`config.mk`:
```
export PLATFORM = asap7
export DESIGN_NAME = rmii_mac_tx
export DESIGN_NICKNAME = d
export VERILOG_FILES = /design/src/rtl/eth_pkg.sv /design/src/rtl/eth_crc32.sv /design/src/rtl/rmii_mac_tx.sv
export SDC_FILE = /design/constraint.sdc
export NUM_CORES = 1
export LEC_CHECK = 0
export BUFFER_PORTS_ARGS = -buffer_cell BUFx4_ASAP7_75t_R
export CORE_ASPECT_RATIO = 1.5
export CORE_MARGIN = 1
export CORE_UTILIZATION = 56
export CORNER = TC
export DETAILED_ROUTE_END_ITERATION = 16
export PLACE_DENSITY_LB_ADDON = 0.08
export SETUP_SLACK_MARGIN = 20.0
export SYNTH_ARGS = -nofsm -noshare
export SYNTH_HDL_FRONTEND = slang
export SYNTH_SLANG_ARGS = --single-unit
```
`constraint.sdc`:
```
# times in ps, capacitances in fF
create_clock -name clk -period 570 [get_ports clk]
set_input_delay 28.5 -clock clk [delete_from_list [all_inputs] [get_ports clk]]
set_output_delay 28.5 -clock clk [all_outputs]
set_load 2 [all_outputs]
```
`src/rtl/eth_pkg.sv`:
```
// Shared Ethernet definitions for the RMII MAC transmit and receive paths.
package eth_pkg;

   localparam logic [7:0]  PREAMBLE_BYTE = 8'h55;
   localparam logic [7:0]  SFD_BYTE      = 8'hD5;
   localparam logic [31:0] CRC_INIT      = 32'hFFFFFFFF;
   localparam logic [31:0] CRC_POLY_REF  = 32'hEDB88320;

   typedef enum logic [2:0] {
      IDLE,
      PREAMBLE,
      SFD,
      DATA,
      PAD,
      FCS,
      IFG
   } tx_state_t;

   // One byte of reflected CRC-32, LSB of the byte first.
   function automatic logic [31:0] crc32_byte(input logic [31:0] crc, input logic [7:0] data);
      logic [31:0] c;
      c = crc ^ {24'h000000, data};
      for (int i = 0; i < 8; i++) begin
         c = c[0] ? ((c >> 1) ^ CRC_POLY_REF) : (c >> 1);
      end
      return c;
   endfunction

endpackage

```
`src/rtl/eth_crc32.sv`:
```
// Byte-wide Ethernet CRC-32 register: init has priority over en.
module eth_crc32
   import eth_pkg::*;
(
   input  logic        clk,
   input  logic        rst_n,
   input  logic        init,
   input  logic        en,
   input  logic [7:0]  data,
   output logic [31:0] crc
);

   logic [31:0] crc_q;

   // CRC state: reload on init, fold in one byte per enable.
   always_ff @(posedge clk or negedge rst_n) begin
      if (!rst_n) begin
         crc_q <= CRC_INIT;
      end else if (init) begin
         crc_q <= CRC_INIT;
      end else if (en) begin
         crc_q <= crc32_byte(crc_q, data);
      end
   end

   assign crc = crc_q;

endmodule

```
`src/rtl/rmii_mac_tx.sv`:
```
// RMII transmit MAC: byte stream in, preamble/SFD/payload/pad/FCS dibits out, then IFG.
// State, dcnt and byte_q describe the dibit currently on the wire; the wire registers
// are loaded from the next-state values so TX_EN rises one clock after IDLE sees valid.
module rmii_mac_tx
   import eth_pkg::*;
#(
   parameter int unsigned IFG_BYTES = 12,
   parameter int unsigned MIN_BYTES = 60,
   parameter bit          PAD_EN    = 1'b1
) (
   input  logic       clk,
   input  logic       rst_n,
   input  logic [7:0] mac_tx_data,
   input  logic       mac_tx_valid,
   input  logic       mac_tx_last,
   output logic       mac_tx_ready,
   output logic [1:0] rmii_txd,
   output logic       rmii_tx_en,
   output logic       tx_busy,
   output logic       tx_done,
   output logic       tx_underrun
);

   localparam int unsigned      IfgCycles = IFG_BYTES * 4;
   localparam int unsigned      IfgW      = $clog2(IfgCycles + 1);
   // The IDLE cycle before the next preamble is the last gap cycle, so IFG holds one less.
   localparam logic [IfgW-1:0]  IfgLast   = IfgW'(IfgCycles - 2);
   localparam logic [10:0]      MinCnt    = 11'(MIN_BYTES);

   tx_state_t        state_q, state_d;
   logic [1:0]       dcnt_q, dcnt_d;
   logic [7:0]       byte_q, byte_d;
   logic [10:0]      cnt_q, cnt_d;
   logic [2:0]       idx_q, idx_d;
   logic [IfgW-1:0]  ifg_q, ifg_d;
   logic             last_q, last_d;
   logic             bad_q, bad_d;
   logic [1:0]       txd_q, txd_d;
   logic             tx_en_q, tx_en_d;
   logic             done_q, done_d;
   logic             crc_en;
   logic [31:0]      crc;
   logic [31:0]      fcs_word;
   logic             slot_end;
   logic             need_pad;
   logic [10:0]      cnt_inc;

   assign slot_end = (dcnt_q == 2'd3);
   assign need_pad = PAD_EN && (cnt_q < MinCnt);
   assign cnt_inc  = (cnt_q == 11'h7FF) ? cnt_q : cnt_q + 11'd1;

   eth_crc32 u_crc (
      .clk   (clk),
      .rst_n (rst_n),
      .init  (state_q == IDLE),
      .en    (crc_en),
      .data  (byte_d),
      .crc   (crc)
   );

   // State register.
   always_ff @(posedge clk or negedge rst_n) begin
      if (!rst_n) begin
         state_q <= IDLE;
      end else begin
         state_q <= state_d;
      end
   end

   // Next state: transitions happen on byte boundaries, except IDLE and IFG.
   always_comb begin
      state_d = state_q;
      unique case (state_q)
         IDLE:     if (mac_tx_valid) state_d = PREAMBLE;
         PREAMBLE: if (slot_end && idx_q == 3'd6) state_d = SFD;
         SFD:      if (slot_end) state_d = mac_tx_valid ? DATA : FCS;
         DATA: begin
            if (slot_end) begin
               if (last_q) begin
                  state_d = need_pad ? PAD : FCS;
               end else if (!mac_tx_valid) begin
                  state_d = FCS;
               end
            end
         end
         PAD:      if (slot_end && !need_pad) state_d = FCS;
         FCS:      if (slot_end && idx_q == 3'd3) state_d = IFG;
         IFG:      if (ifg_q == IfgLast) state_d = IDLE;
         default:  state_d = IDLE;
      endcase
   end

   // Outputs and datapath next values: byte loads, CRC updates, wire dibit.
   always_comb begin
      dcnt_d   = dcnt_q;
      byte_d   = byte_q;
      cnt_d    = cnt_q;
      idx_d    = idx_q;
      ifg_d    = ifg_q;
      last_d   = last_q;
      bad_d    = bad_q;
      crc_en   = 1'b0;
      fcs_word = 32'h0;

      mac_tx_ready = slot_end && ((state_q == SFD) || (state_q == DATA && !last_q));
      tx_underrun  = mac_tx_ready && !mac_tx_valid;
      tx_busy      = (state_q != IDLE);
      done_d       = (state_q == FCS) && (idx_q == 3'd3) && (dcnt_q == 2'd2);

      if (tx_underrun) bad_d = 1'b1;

      if (state_q == IDLE) begin
         if (state_d == PREAMBLE) begin
            dcnt_d = 2'd0;
            byte_d = PREAMBLE_BYTE;
            cnt_d  = 11'd0;
            idx_d  = 3'd0;
            last_d = 1'b0;
            bad_d  = 1'b0;
         end
      end else if (state_q == IFG) begin
         ifg_d = ifg_q + IfgW'(1);
      end else begin
         dcnt_d = dcnt_q + 2'd1;
         if (slot_end) begin
            case (state_d)
               PREAMBLE: begin
                  byte_d = PREAMBLE_BYTE;
                  idx_d  = idx_q + 3'd1;
               end
               SFD: byte_d = SFD_BYTE;
               DATA: begin
                  byte_d = mac_tx_data;
                  last_d = mac_tx_last;
                  cnt_d  = cnt_inc;
                  crc_en = 1'b1;
               end
               PAD: begin
                  byte_d = 8'h00;
                  cnt_d  = cnt_inc;
                  crc_en = 1'b1;
               end
               FCS: begin
                  idx_d = (state_q == FCS) ? idx_q + 3'd1 : 3'd0;
                  // An underrun sends the un-inverted CRC so the receiver rejects the frame.
                  fcs_word = crc ^ {32{~bad_d}};
                  byte_d   = fcs_word[{idx_d[1:0], 3'b000} +: 8];
               end
               IFG: ifg_d = '0;
               default: ;
            endcase
         end
      end

      tx_en_d = state_d inside {PREAMBLE, SFD, DATA, PAD, FCS};
      txd_d   = tx_en_d ? byte_d[{dcnt_d, 1'b0} +: 2] : 2'b00;
   end

   // Datapath and registered wire outputs.
   always_ff @(posedge clk or negedge rst_n) begin
      if (!rst_n) begin
         dcnt_q  <= 2'd0;
         byte_q  <= 8'h00;
         cnt_q   <= 11'd0;
         idx_q   <= 3'd0;
         ifg_q   <= '0;
         last_q  <= 1'b0;
         bad_q   <= 1'b0;
         txd_q   <= 2'b00;
         tx_en_q <= 1'b0;
         done_q  <= 1'b0;
      end else begin
         dcnt_q  <= dcnt_d;
         byte_q  <= byte_d;
         cnt_q   <= cnt_d;
         idx_q   <= idx_d;
         ifg_q   <= ifg_d;
         last_q  <= last_d;
         bad_q   <= bad_d;
         txd_q   <= txd_d;
         tx_en_q <= tx_en_d;
         done_q  <= done_d;
      end
   end

   assign rmii_txd   = txd_q;
   assign rmii_tx_en = tx_en_q;
   assign tx_done    = done_q;

endmodule

```
==> results_dict.tcl, run 1 <==
set metrics [dict create \
    p_per_area_nw_per_um2 3940 \
    p_clk_frac 0.339 \
    ys_ff_latch 71 \
    switching_share 0.312 \
    whs_ps 2.87 \
    synth_xor_area_frac 0.190 \
    cts-root-buf "BUFx4" \
    chipHeight_um 15.8 \
    core_um2 124 \
    rsz0062_at_grt "true" \
    numCtsBuffers 9 \
    routed_wirelength_um 1550 \
    irDropWorstVdd_mv 1.50 \
    dr_total_vias 5110 \
    num_io_pins 19 \
    synth_cell_type_count 36 \
    fin_crit_ps 549 \
    drt_iter0_markers 122 \
    mostFrequentLayoutCells "DFFASRHQNx1 (71), TIEHIx1 (71), BUFx3 (57), XNOR2x2 (39), AOI22x1 (35)" \
    outcome "finished, final reports clean" \
    ys_warn_count 1 \
    synth_compound_area_frac 0.218 \
    areaGrowthSynthToFinish_pct 18.5 \
    seq_power_share 0.365 \
    diodes 0 \
    hp-start "mac_tx_valid" \
    worstSetupStartpointType "register" \
    yosys.area_share.simple 0.155 \
    ys_seq_area_frac 0.377 \
    post_drt_via_cell_ratio 7.26 \
    critical_path_class "reg2reg" \
    grt_max_degree 72 \
    syn_area_um2 71.4 \
    leakage_nw 70.3 \
    maxSlewHeadroom 0.336 \
    switching_power_mw 0.104 \
    grt_pass1_wl_um 2330 \
    clock_skew_ps 4.46 \
    drt.antenna.violating_nets 0 \
    insertion_delay_ps 64 \
    path_max_fanout 9 \
    hold_path.class "in2reg" \
    finalHoldViolCount 0 \
    crit_required_ps 613 \
    die-area_um2 178 \
    p_int_mw 0.229 \
    synthAdderAreaFrac 0 \
    synth_comb_area_leader "compound AO/OA/AOI/OAI gates" \
    clock-sinks 71 \
    cp_cell_sequence "BUFx3 -> NOR2x1 -> AND4x1 -> NOR2x1 -> OA21x2 -> INVx2 -> OR4x1 -> OAI21x1 -> BUFx6f -> BUFx3 -> AO21x1 -> OA22x2 -> XNOR2x2 -> XNOR2x2 -> XNOR2x1 -> BUFx3 -> XNOR2x2 -> AOI22x1" \
    cap_violations 0 \
    rows 50 \
    combPwrFrac 0.296 \
    fin_crit_sh 0.963 \
    fin_area_um2 84.6 \
    cts.clk_slew.worst_paths_ps 23 \
    place_ws_ps 2.87 \
    setup_violations 0 \
    setup_ws_ps 21.3 \
    layout-drive-gt1-share 0.376 \
    routabilityCongestion 0.611 \
    cts_tree "built" \
    critPathLaunch "dcnt_q[1]$_DFF_PN0_" \
    die_width_um 11.2 \
    dp_cells 649 \
    htreeDepth 3 \
    reg2reg_from "dcnt_q[1]$_DFF_PN0_" \
    io_buffer_count 18 \
    grt_use_total 0.107 \
    dp_hpwl_um 1120 \
    tns_ps 0 \
    cpPeakStageDelay_ps 63 \
    grt_overflow 0 \
    syn_avg_cell_area_um2 0.153 \
    drc 0 \
    dpl_cell_area_um2 78.9 \
    fmax_mhz 1820 \
    drtPass1Iterations 3 \
    crit_path_top_delay_cell "DFFASRHQNx1" \
    clockBufferDepth 2 \
    endpoint_kind "register" \
    grt_pass1_vias 4487 \
    synthCells 468 \
    nets 611 \
    tightest_slew_ps 212 \
    drv_slew 0 \
    wl_per_cell_um 2.20 \
    arrival_ps 591 \
    start_util 0.576 \
    layout.cells.non_filler 704 \
]
## what timing repair did
item,4_1_cts,5_1_grt
endpoints found under the hold margin,2,1
setup buffers,9,27
endpoints found under the setup margin,14,13
pin swaps,7,12
hold buffers,2,1
gates resized for setup,4,7
## power groups by stage
stage	Sequential (mW)	Combinational [mW]	Clock, mW
global placement	0.125	0.0889	0
finish	0.122	0.0985	0.113
detailed placement	0.125	0.0892	0
global route	0.122	0.102	0.118
floorplan	0.125	0.0755	0
CTS	0.122	0.0922	0.114
## synthesized netlist by cell type, drive strengths merged
master     instances  area share
OR3               20       0.024
AOI22             35       0.071
INV               36       0.023
OAI21              8       0.013
NOR2              13       0.016
NAND2             16       0.020
AO22               2      0.0039
DFFASRHQN         71        0.38
TIEHI              1     0.00061
XNOR2             55        0.13
AND4               4      0.0057
AO32               4      0.0065
AO21              31       0.038
OA211              9       0.015
BUF               32       0.037
AOI21              2      0.0033
OR2               13       0.016
AND5              11       0.018
OR5                3      0.0049
XOR2              28       0.064
OAI22              6       0.012
OA22               2      0.0041
AO221              5       0.010
AOI211             3      0.0073
AOI221             3      0.0086
NOR3               2      0.0045
OA21              17       0.024
OR4               10       0.014
AND3              12       0.015
AND2              14       0.017
## final timing paths
check	slack [ps]	end	depth (start not counted)
min in group asynchronous	10	cnt_q[6]$_DFFE_PN0P_	2
max	21	u_crc.crc[7]$_DFFE_PN1P_	18
min reg2reg	58	byte_q[4]$_DFF_PN0_	1
max reg2reg	21	u_crc.crc[7]$_DFFE_PN1P_	18
min	3	cnt_q[10]$_DFFE_PN0P_	3
max in group asynchronous	451	u_crc.crc[25]$_DFFE_PN1P_	2
## kinds of logic (layout without fill, tap and decap cells)
kind of cell / Yosys count / count (layout)
compound gates: 127 / 127
xor+xnor: 83 / 83
buf+inv: 68 / 134
flops: 71 / 71
other cells: 1 / 71
simple gates: 118 / 118
## state kept, by name, summed over array words and instances, names as in the netlist
signal,count
idx_q,3
dcnt_q,2
rmii_tx_en,1
bad_q,1
ifg_q,6
last_q,1
byte_q,8
rmii_txd,2
u_crc.crc,32
tx_done,1
cnt_q,11
state_q,3
## per-layer routing
layer,vias up,GRT usage,wire [um]
M7,-,0,0
M3,272,0.259,924
M5,0,0.0260,33
M2,3002,0.207,479
M4,27,0.0170,108
M6,0,0,0
M1,1809,-,-
## layout make-up
type,instances,area (um^2)
clock buffer,15,1.85
tap,100,2.92
multi-input combinational,328,40.5
tie,71,3.11
fill,613,39.3
clock inverter,1,0.0729
timing repair buffer,82,7.63
sequential,71,26.9
inverter,36,1.63
## metrics by stage
step | total power, mW | util
after detailed placement | 0.214 | 0.636
after global routing | 0.342 | 0.683
after floorplan | 0.200 | -
final | 0.333 | 0.683
after global placement | 0.214 | 0.636
after CTS | 0.328 | 0.661
## critical path: cells and delay by family, from the launching register on
kind                      cells  cell delay, ps
AOI/OAI and AO/OA             5             107
xor gates and xnor gates      4             140
buffers and inverters         5             106
DFF                           1              63
and+or+nand+nor               4             106
(Power assumes the default switching activity.)
==> inputs of run 2 (changes only) <==
--- a/config.mk
+++ b/config.mk
@@ -5,10 +5,11 @@
 export SDC_FILE = /design/constraint.sdc
 export NUM_CORES = 1
 export LEC_CHECK = 0
+export ABC_AREA = 1
 export BUFFER_PORTS_ARGS = -buffer_cell BUFx4_ASAP7_75t_R
 export CORE_ASPECT_RATIO = 1.5
 export CORE_MARGIN = 1
-export CORE_UTILIZATION = 56
+export CORE_UTILIZATION = 41
 export CORNER = TC
 export DETAILED_ROUTE_END_ITERATION = 16
 export PLACE_DENSITY_LB_ADDON = 0.08
==> results_dict.tcl, run 2 <==
set metrics [dict create \
    outcome "finished, final reports clean" \
    clock_skew_ps 5.13 \
    synth.area.top_cells "DFFASRHQNx1 (31%), XOR2x2 (12%), NOR2x1 (7.3%)" \
    cts-root-buf "BUFx4" \
    rows 65 \
    synth_top_area_share 0.314 \
    largest_register_ffs 32 \
    cts_tree "built" \
    place_ws_ps -16.2 \
    layout_commonest_cell "INVx1" \
    clock-sinks 71 \
    synth_top_cells_by_count "INVx1 (79), DFFASRHQNx1 (71), NOR2x1 (71)" \
    rsz0062_at_grt "true" \
    wl_per_cell_um 2.12 \
    dp_hpwl_um 1530 \
    drc 0 \
    fmax_mhz 1840 \
    clockBufferDepth 2 \
    synth_top_cell_by_area "DFFASRHQNx1" \
    grt_max_degree 72 \
    fin_area_um2 102 \
    tightest_slew_ps 263 \
    post-synth-top-count-cell "INVx1" \
    core_um2 206 \
    setup_ws_ps 27.5 \
    syn_avg_cell_area_um2 0.134 \
    routed_wirelength_um 1950 \
    start_util 0.416 \
    synthCells 637 \
    die_width_um 13.8 \
    grt_overflow 0 \
    insertion_delay_ps 65 \
    hold_path.class "in2reg" \
    ys_warn_count 1 \
    maxSlewHeadroom 0.178 \
    num_io_pins 19 \
    nets 801 \
    ys_ff_latch 71 \
    cp_common_cell "NOR2x2" \
    cts.clk_slew.worst_paths_ps 24 \
    grt_pass1_wl_um 3000 \
    crit_path_top_delay_cell "DFFASRHQNx1" \
    fin_crit_ps 542 \
    setup_violations 0 \
    fin_crit_sh 0.952 \
    drv_slew 0 \
    crit_required_ps 614 \
    ys_seq_area_frac 0.314 \
    cpPeakStageDelay_ps 74 \
    cp_cell_sequence "NOR2x2 -> BUFx6f -> NAND3x2 -> NOR2x2 -> BUFx6f -> NOR2x2 -> NAND3x1 -> NAND2x1 -> OAI21x1 -> BUFx6f -> AOI21x1 -> AOI21x1 -> XOR2x2 -> BUFx3 -> NAND2x1 -> AOI21x1 -> NOR2x2 -> XOR2x2 -> AOI22x1" \
    post_drt_via_cell_ratio 6.33 \
    areaGrowthSynthToFinish_pct 19.6 \
    numCtsBuffers 9 \
    syn_area_um2 85.6 \
    htreeDepth 3 \
    dp_cells 860 \
    die-area_um2 272 \
    grt_use_total 0.0896 \
    cap_violations 0 \
    diodes 0 \
    drt.antenna.violating_nets 0 \
    postSynth.asyncResetShare 1.00 \
    synth_cell_type_count 36 \
    layout.cells.non_filler 923 \
    dpl_cell_area_um2 94.6 \
    mostFrequentLayoutCells "INVx1 (79), DFFASRHQNx1 (71), TIEHIx1 (71), NOR2x1 (65), XOR2x2 (65)" \
    endpoint_kind "register" \
    critical_path_class "reg2reg" \
    utilization 0.498 \
    grt_pass1_vias 5468 \
    path_max_fanout 8 \
    routabilityCongestion 0.552 \
    io_buffer_count 18 \
    arrival_ps 586 \
    worstSetupStartpointType "register" \
    dr_total_vias 5842 \
    drtPass1Iterations 3 \
    layout-drive-gt1-share 0.329 \
    ys.flop_type "DFFASRHQNx1" \
    drt_iter0_markers 98 \
    chipHeight_um 19.7 \
    finalHoldViolCount 0 \
]
run 2: worst max-delay path, delay by kind of cell, from the launching register on:
family,cells,cell delay (ps)
buf+inv,4,97
compound gates,5,95
simple gates,8,163
flops,1,73
xor+xnor,2,83
run 2: layer usage:
layer	routed length [um]	track usage	vias to the layer above
M6	0	0	0
M1	-	-	2276
M5	32	0.0210	0
M2	684	0.170	3393
M3	1170	0.221	149
M4	69	0.0151	24
M7	0	0	-
run 2: path summary, 6_finish.rpt:
| check | start | endpoint | slack, ps | cells past startpoint |
|---|---|---|---|---|
| worst max-delay path | dcnt_q[0]$_DFF_PN0_ | u_crc.crc[7]$_DFFE_PN1P_ | 28 | 19 |
| worst min-delay path | mac_tx_last | last_q$_DFFE_PN0P_ | 7 | 3 |
| worst max register to register | dcnt_q[0]$_DFF_PN0_ | u_crc.crc[7]$_DFFE_PN1P_ | 28 | 19 |
| worst min register to register | u_crc.crc[4]$_DFFE_PN1P_ | u_crc.crc[4]$_DFFE_PN1P_ | 58 | 1 |
| max in group asynchronous | rst_n | u_crc.crc[10]$_DFFE_PN1P_ | 420 | 3 |
| min in group asynchronous | rst_n | ifg_q[3]$_DFFE_PN0P_ | 9 | 3 |
run 2: cells by family (layout without fill, tap and decap cells):
family,Yosys count,count (layout),share of synthesized area
compound gates,165,165,0.220
xor+xnor,76,76,0.143
other cells,1,71,0.000511
simple gates,216,216,0.250
buf+inv,108,194,0.0721
flops,71,71,0.314
run 2: what timing repair did:
| action | CTS | global route |
|---|---|---|
| hold buffers | 1 | 1 |
| pin swaps | 7 | 40 |
| gates resized for setup | 1 | 20 |
| endpoints found under the setup margin | 21 | 18 |
| endpoints found under the hold margin | 10 | 1 |
| setup buffers | 12 | 34 |
run 2: per-stage QoR:
stage	hold WS [ps]	setup TNS, ps
detailed placement	58.9	-141
floorplan	1.83	0
global placement	58.3	-129
global route	1.97	0
finish	7.35	0
CTS	4.25	0
run 2: final cells by class:
type | count | area (um^2)
well taps | 130 | 3.79
tie cells | 71 | 3.11
clock inverters | 1 | 0.0875
fillers | 1115 | 103
repair buffers | 94 | 9.16
clock buffers | 14 | 1.78
multi-input cells | 457 | 53.6
inverters | 85 | 3.89
flip-flops and latches | 71 | 26.9
Power of run 2 is not shown: default switching activity piles up to over one toggle a cycle in this logic, so the estimate is an artifact.
==> inputs of run 3 (changes only) <==
--- a/config.mk
+++ b/config.mk
@@ -5,12 +5,12 @@
 export SDC_FILE = /design/constraint.sdc
 export NUM_CORES = 1
 export LEC_CHECK = 0
-export ABC_AREA = 1
 export BUFFER_PORTS_ARGS = -buffer_cell BUFx4_ASAP7_75t_R
 export CORE_ASPECT_RATIO = 1.5
 export CORE_MARGIN = 1
 export CORE_UTILIZATION = 41
 export CORNER = TC
+export CTS_BUF_LIST = BUFx4_ASAP7_75t_R BUFx8_ASAP7_75t_R
 export DETAILED_ROUTE_END_ITERATION = 16
 export PLACE_DENSITY_LB_ADDON = 0.08
 export SETUP_SLACK_MARGIN = 20.0
==> results_dict.tcl, run 3 (synthesis results as in run 1) <==
set metrics [dict create \
    dp_hpwl_um 1200 \
    reg2reg_from "state_q[2]$_DFF_PN0_" \
    setup_violations 0 \
    totalPowerFinal_mw 0.310 \
    rsz0062_at_grt "true" \
    cap_violations 0 \
    maxSlewHeadroom 0.144 \
    wl_m4_um 85 \
    chipHeight_um 18.2 \
    dr_wl_m3_um 961 \
    fmax_mhz 1850 \
    drc 0 \
    critical_path_class "reg2reg" \
    post_drt_via_cell_ratio 6.90 \
    multi_input_area_um2 40.6 \
    crit_required_ps 612 \
    die_width_um 12.8 \
    grt_max_degree 72 \
    io_buffer_count 18 \
    fin_crit_sh 0.950 \
    wl_per_cell_um 2.29 \
    seq_area_um2 26.9 \
    cts_tree "built" \
    numCtsBuffers 9 \
    areaGrowthSynthToFinish_pct 17.4 \
    layout-drive-gt1-share 0.367 \
    dpl_cell_area_um2 79.5 \
    endpoint_kind "register" \
    r2r_end "u_crc.crc[26]$_DFFE_PN1P_" \
    htreeDepth 3 \
    setup_ws_ps 28.3 \
    routed_wirelength_um 1630 \
    clock-sinks 71 \
    drtPass1Iterations 4 \
    routabilityCongestion 0.543 \
    p_per_area_nw_per_um2 3690 \
    clockBufferDepth 2 \
    nFillCells 922 \
    tightest_slew_ps 274 \
    die-area_um2 232 \
    start_util 0.417 \
    insertion_delay_ps 64 \
    path_max_fanout 10 \
    core_um2 171 \
    clock_skew_ps 4.66 \
    grt_pass1_wl_um 2500 \
    dr_total_vias 4898 \
    drv_slew 0 \
    fin_crit_ps 542 \
    largest_register_ffs 32 \
    finalHoldViolCount 5 \
    hold_path.class "in2async" \
    drt.antenna.violating_nets 0 \
    mostFrequentLayoutCells "DFFASRHQNx1 (71), TIEHIx1 (71), BUFx3 (43), XNOR2x2 (39), AOI22x1 (35)" \
    num_io_pins 19 \
    drt_iter0_markers 128 \
    rows 59 \
    r2r_cells 15 \
    nets 599 \
    place_ws_ps 3.77 \
    rrSetupSlack_ps 28 \
    cts.clk_slew.worst_paths_ps 25 \
    irDropWorstVdd_mv 1.51 \
    grt_pass1_vias 4465 \
    grt_use_total 0.0870 \
    m2_length_um 545 \
    arrival_ps 584 \
    critPathLaunch "state_q[2]$_DFF_PN0_" \
    fin_area_um2 83.9 \
    whs_ps -6.24 \
    endpoint "u_crc.crc[26]$_DFFE_PN1P_" \
    worstSetupStartpointType "register" \
    routed.top_layer "M5" \
    outcome "complete, but fails checks" \
    leakage_nw 68.4 \
    diodes 0 \
    violations "negative hold slack" \
    cts-root-buf "BUFx4" \
    grt_overflow 0 \
]
run 3: metrics by stage:
stage | util | cells | setup TNS [ps]
floorplan | - | 538 | -1.45
global placement | 0.464 | 668 | 0
detailed placement | 0.464 | 668 | 0
CTS | 0.478 | 694 | 0
global route | 0.490 | 710 | 0
finish | 0.490 | 710 | 0
run 3: final cells by class:
cell class / count / area share
Clock buffer: 10 / 0.0122
Tap cell: 118 / 0.0410
Tie cell: 71 / 0.0370
Inverter: 36 / 0.0200
Clock inverter: 6 / 0.00521
Timing Repair Buffer: 70 / 0.0794
Sequential cell: 71 / 0.321
Multi-Input combinational cell: 328 / 0.484
run 3: timing repair:
item	CTS	global route
setup buffers	7	15
gates cloned	0	1
pin swaps	4	14
endpoints found under the setup margin	16	13
hold buffers	3	0
endpoints found under the hold margin	2	0
gates resized for setup	3	20
run 3: worst min path at each step:
stage	from	to	slack [ps]	depth (start not counted)
global route	mac_tx_last	last_q$_DFFE_PN0P_	0.8	3
detailed placement	mac_tx_valid	cnt_q[10]$_DFFE_PN0P_	55	2
CTS	mac_tx_last	last_q$_DFFE_PN0P_	0.6	3
floorplan	rst_n	u_crc.crc[0]$_DFFE_PN1P_	2	0
finish	rst_n	ifg_q[0]$_DFFE_PN0P_	-6	2
global placement	mac_tx_valid	cnt_q[10]$_DFFE_PN0P_	56	2
run 3: worst max-delay path, cell delays in order, from the launching register on:
cell and delay (ps):
DFFASRHQNx1 76, INVx2 17, BUFx4f 27, OR4x1 39
AO21x1 23, AND2x2 31, INVx3 17, OAI21x1 13
BUFx6f 23, AO221x1 32, AO32x1 37, XOR2x2 45
XNOR2x2 49, XOR2x2 41, XOR2x1 29, AOI22x1 15
run 3: metal layers:
metal	up-vias	GRT usage
M5	0	0.0208
M2	2876	0.173
M4	24	0.0136
M3	210	0.210
M1	1788	-
M6	0	0
M7	-	0
run 3: power by group:
group,leakage (nW),switching (mW),internal [mW]
Clock,1.65,0.0566,0.0355
Sequential,13.3,0.00303,0.119
Combinational,53.4,0.0482,0.0479
Total,68.4,0.108,0.202
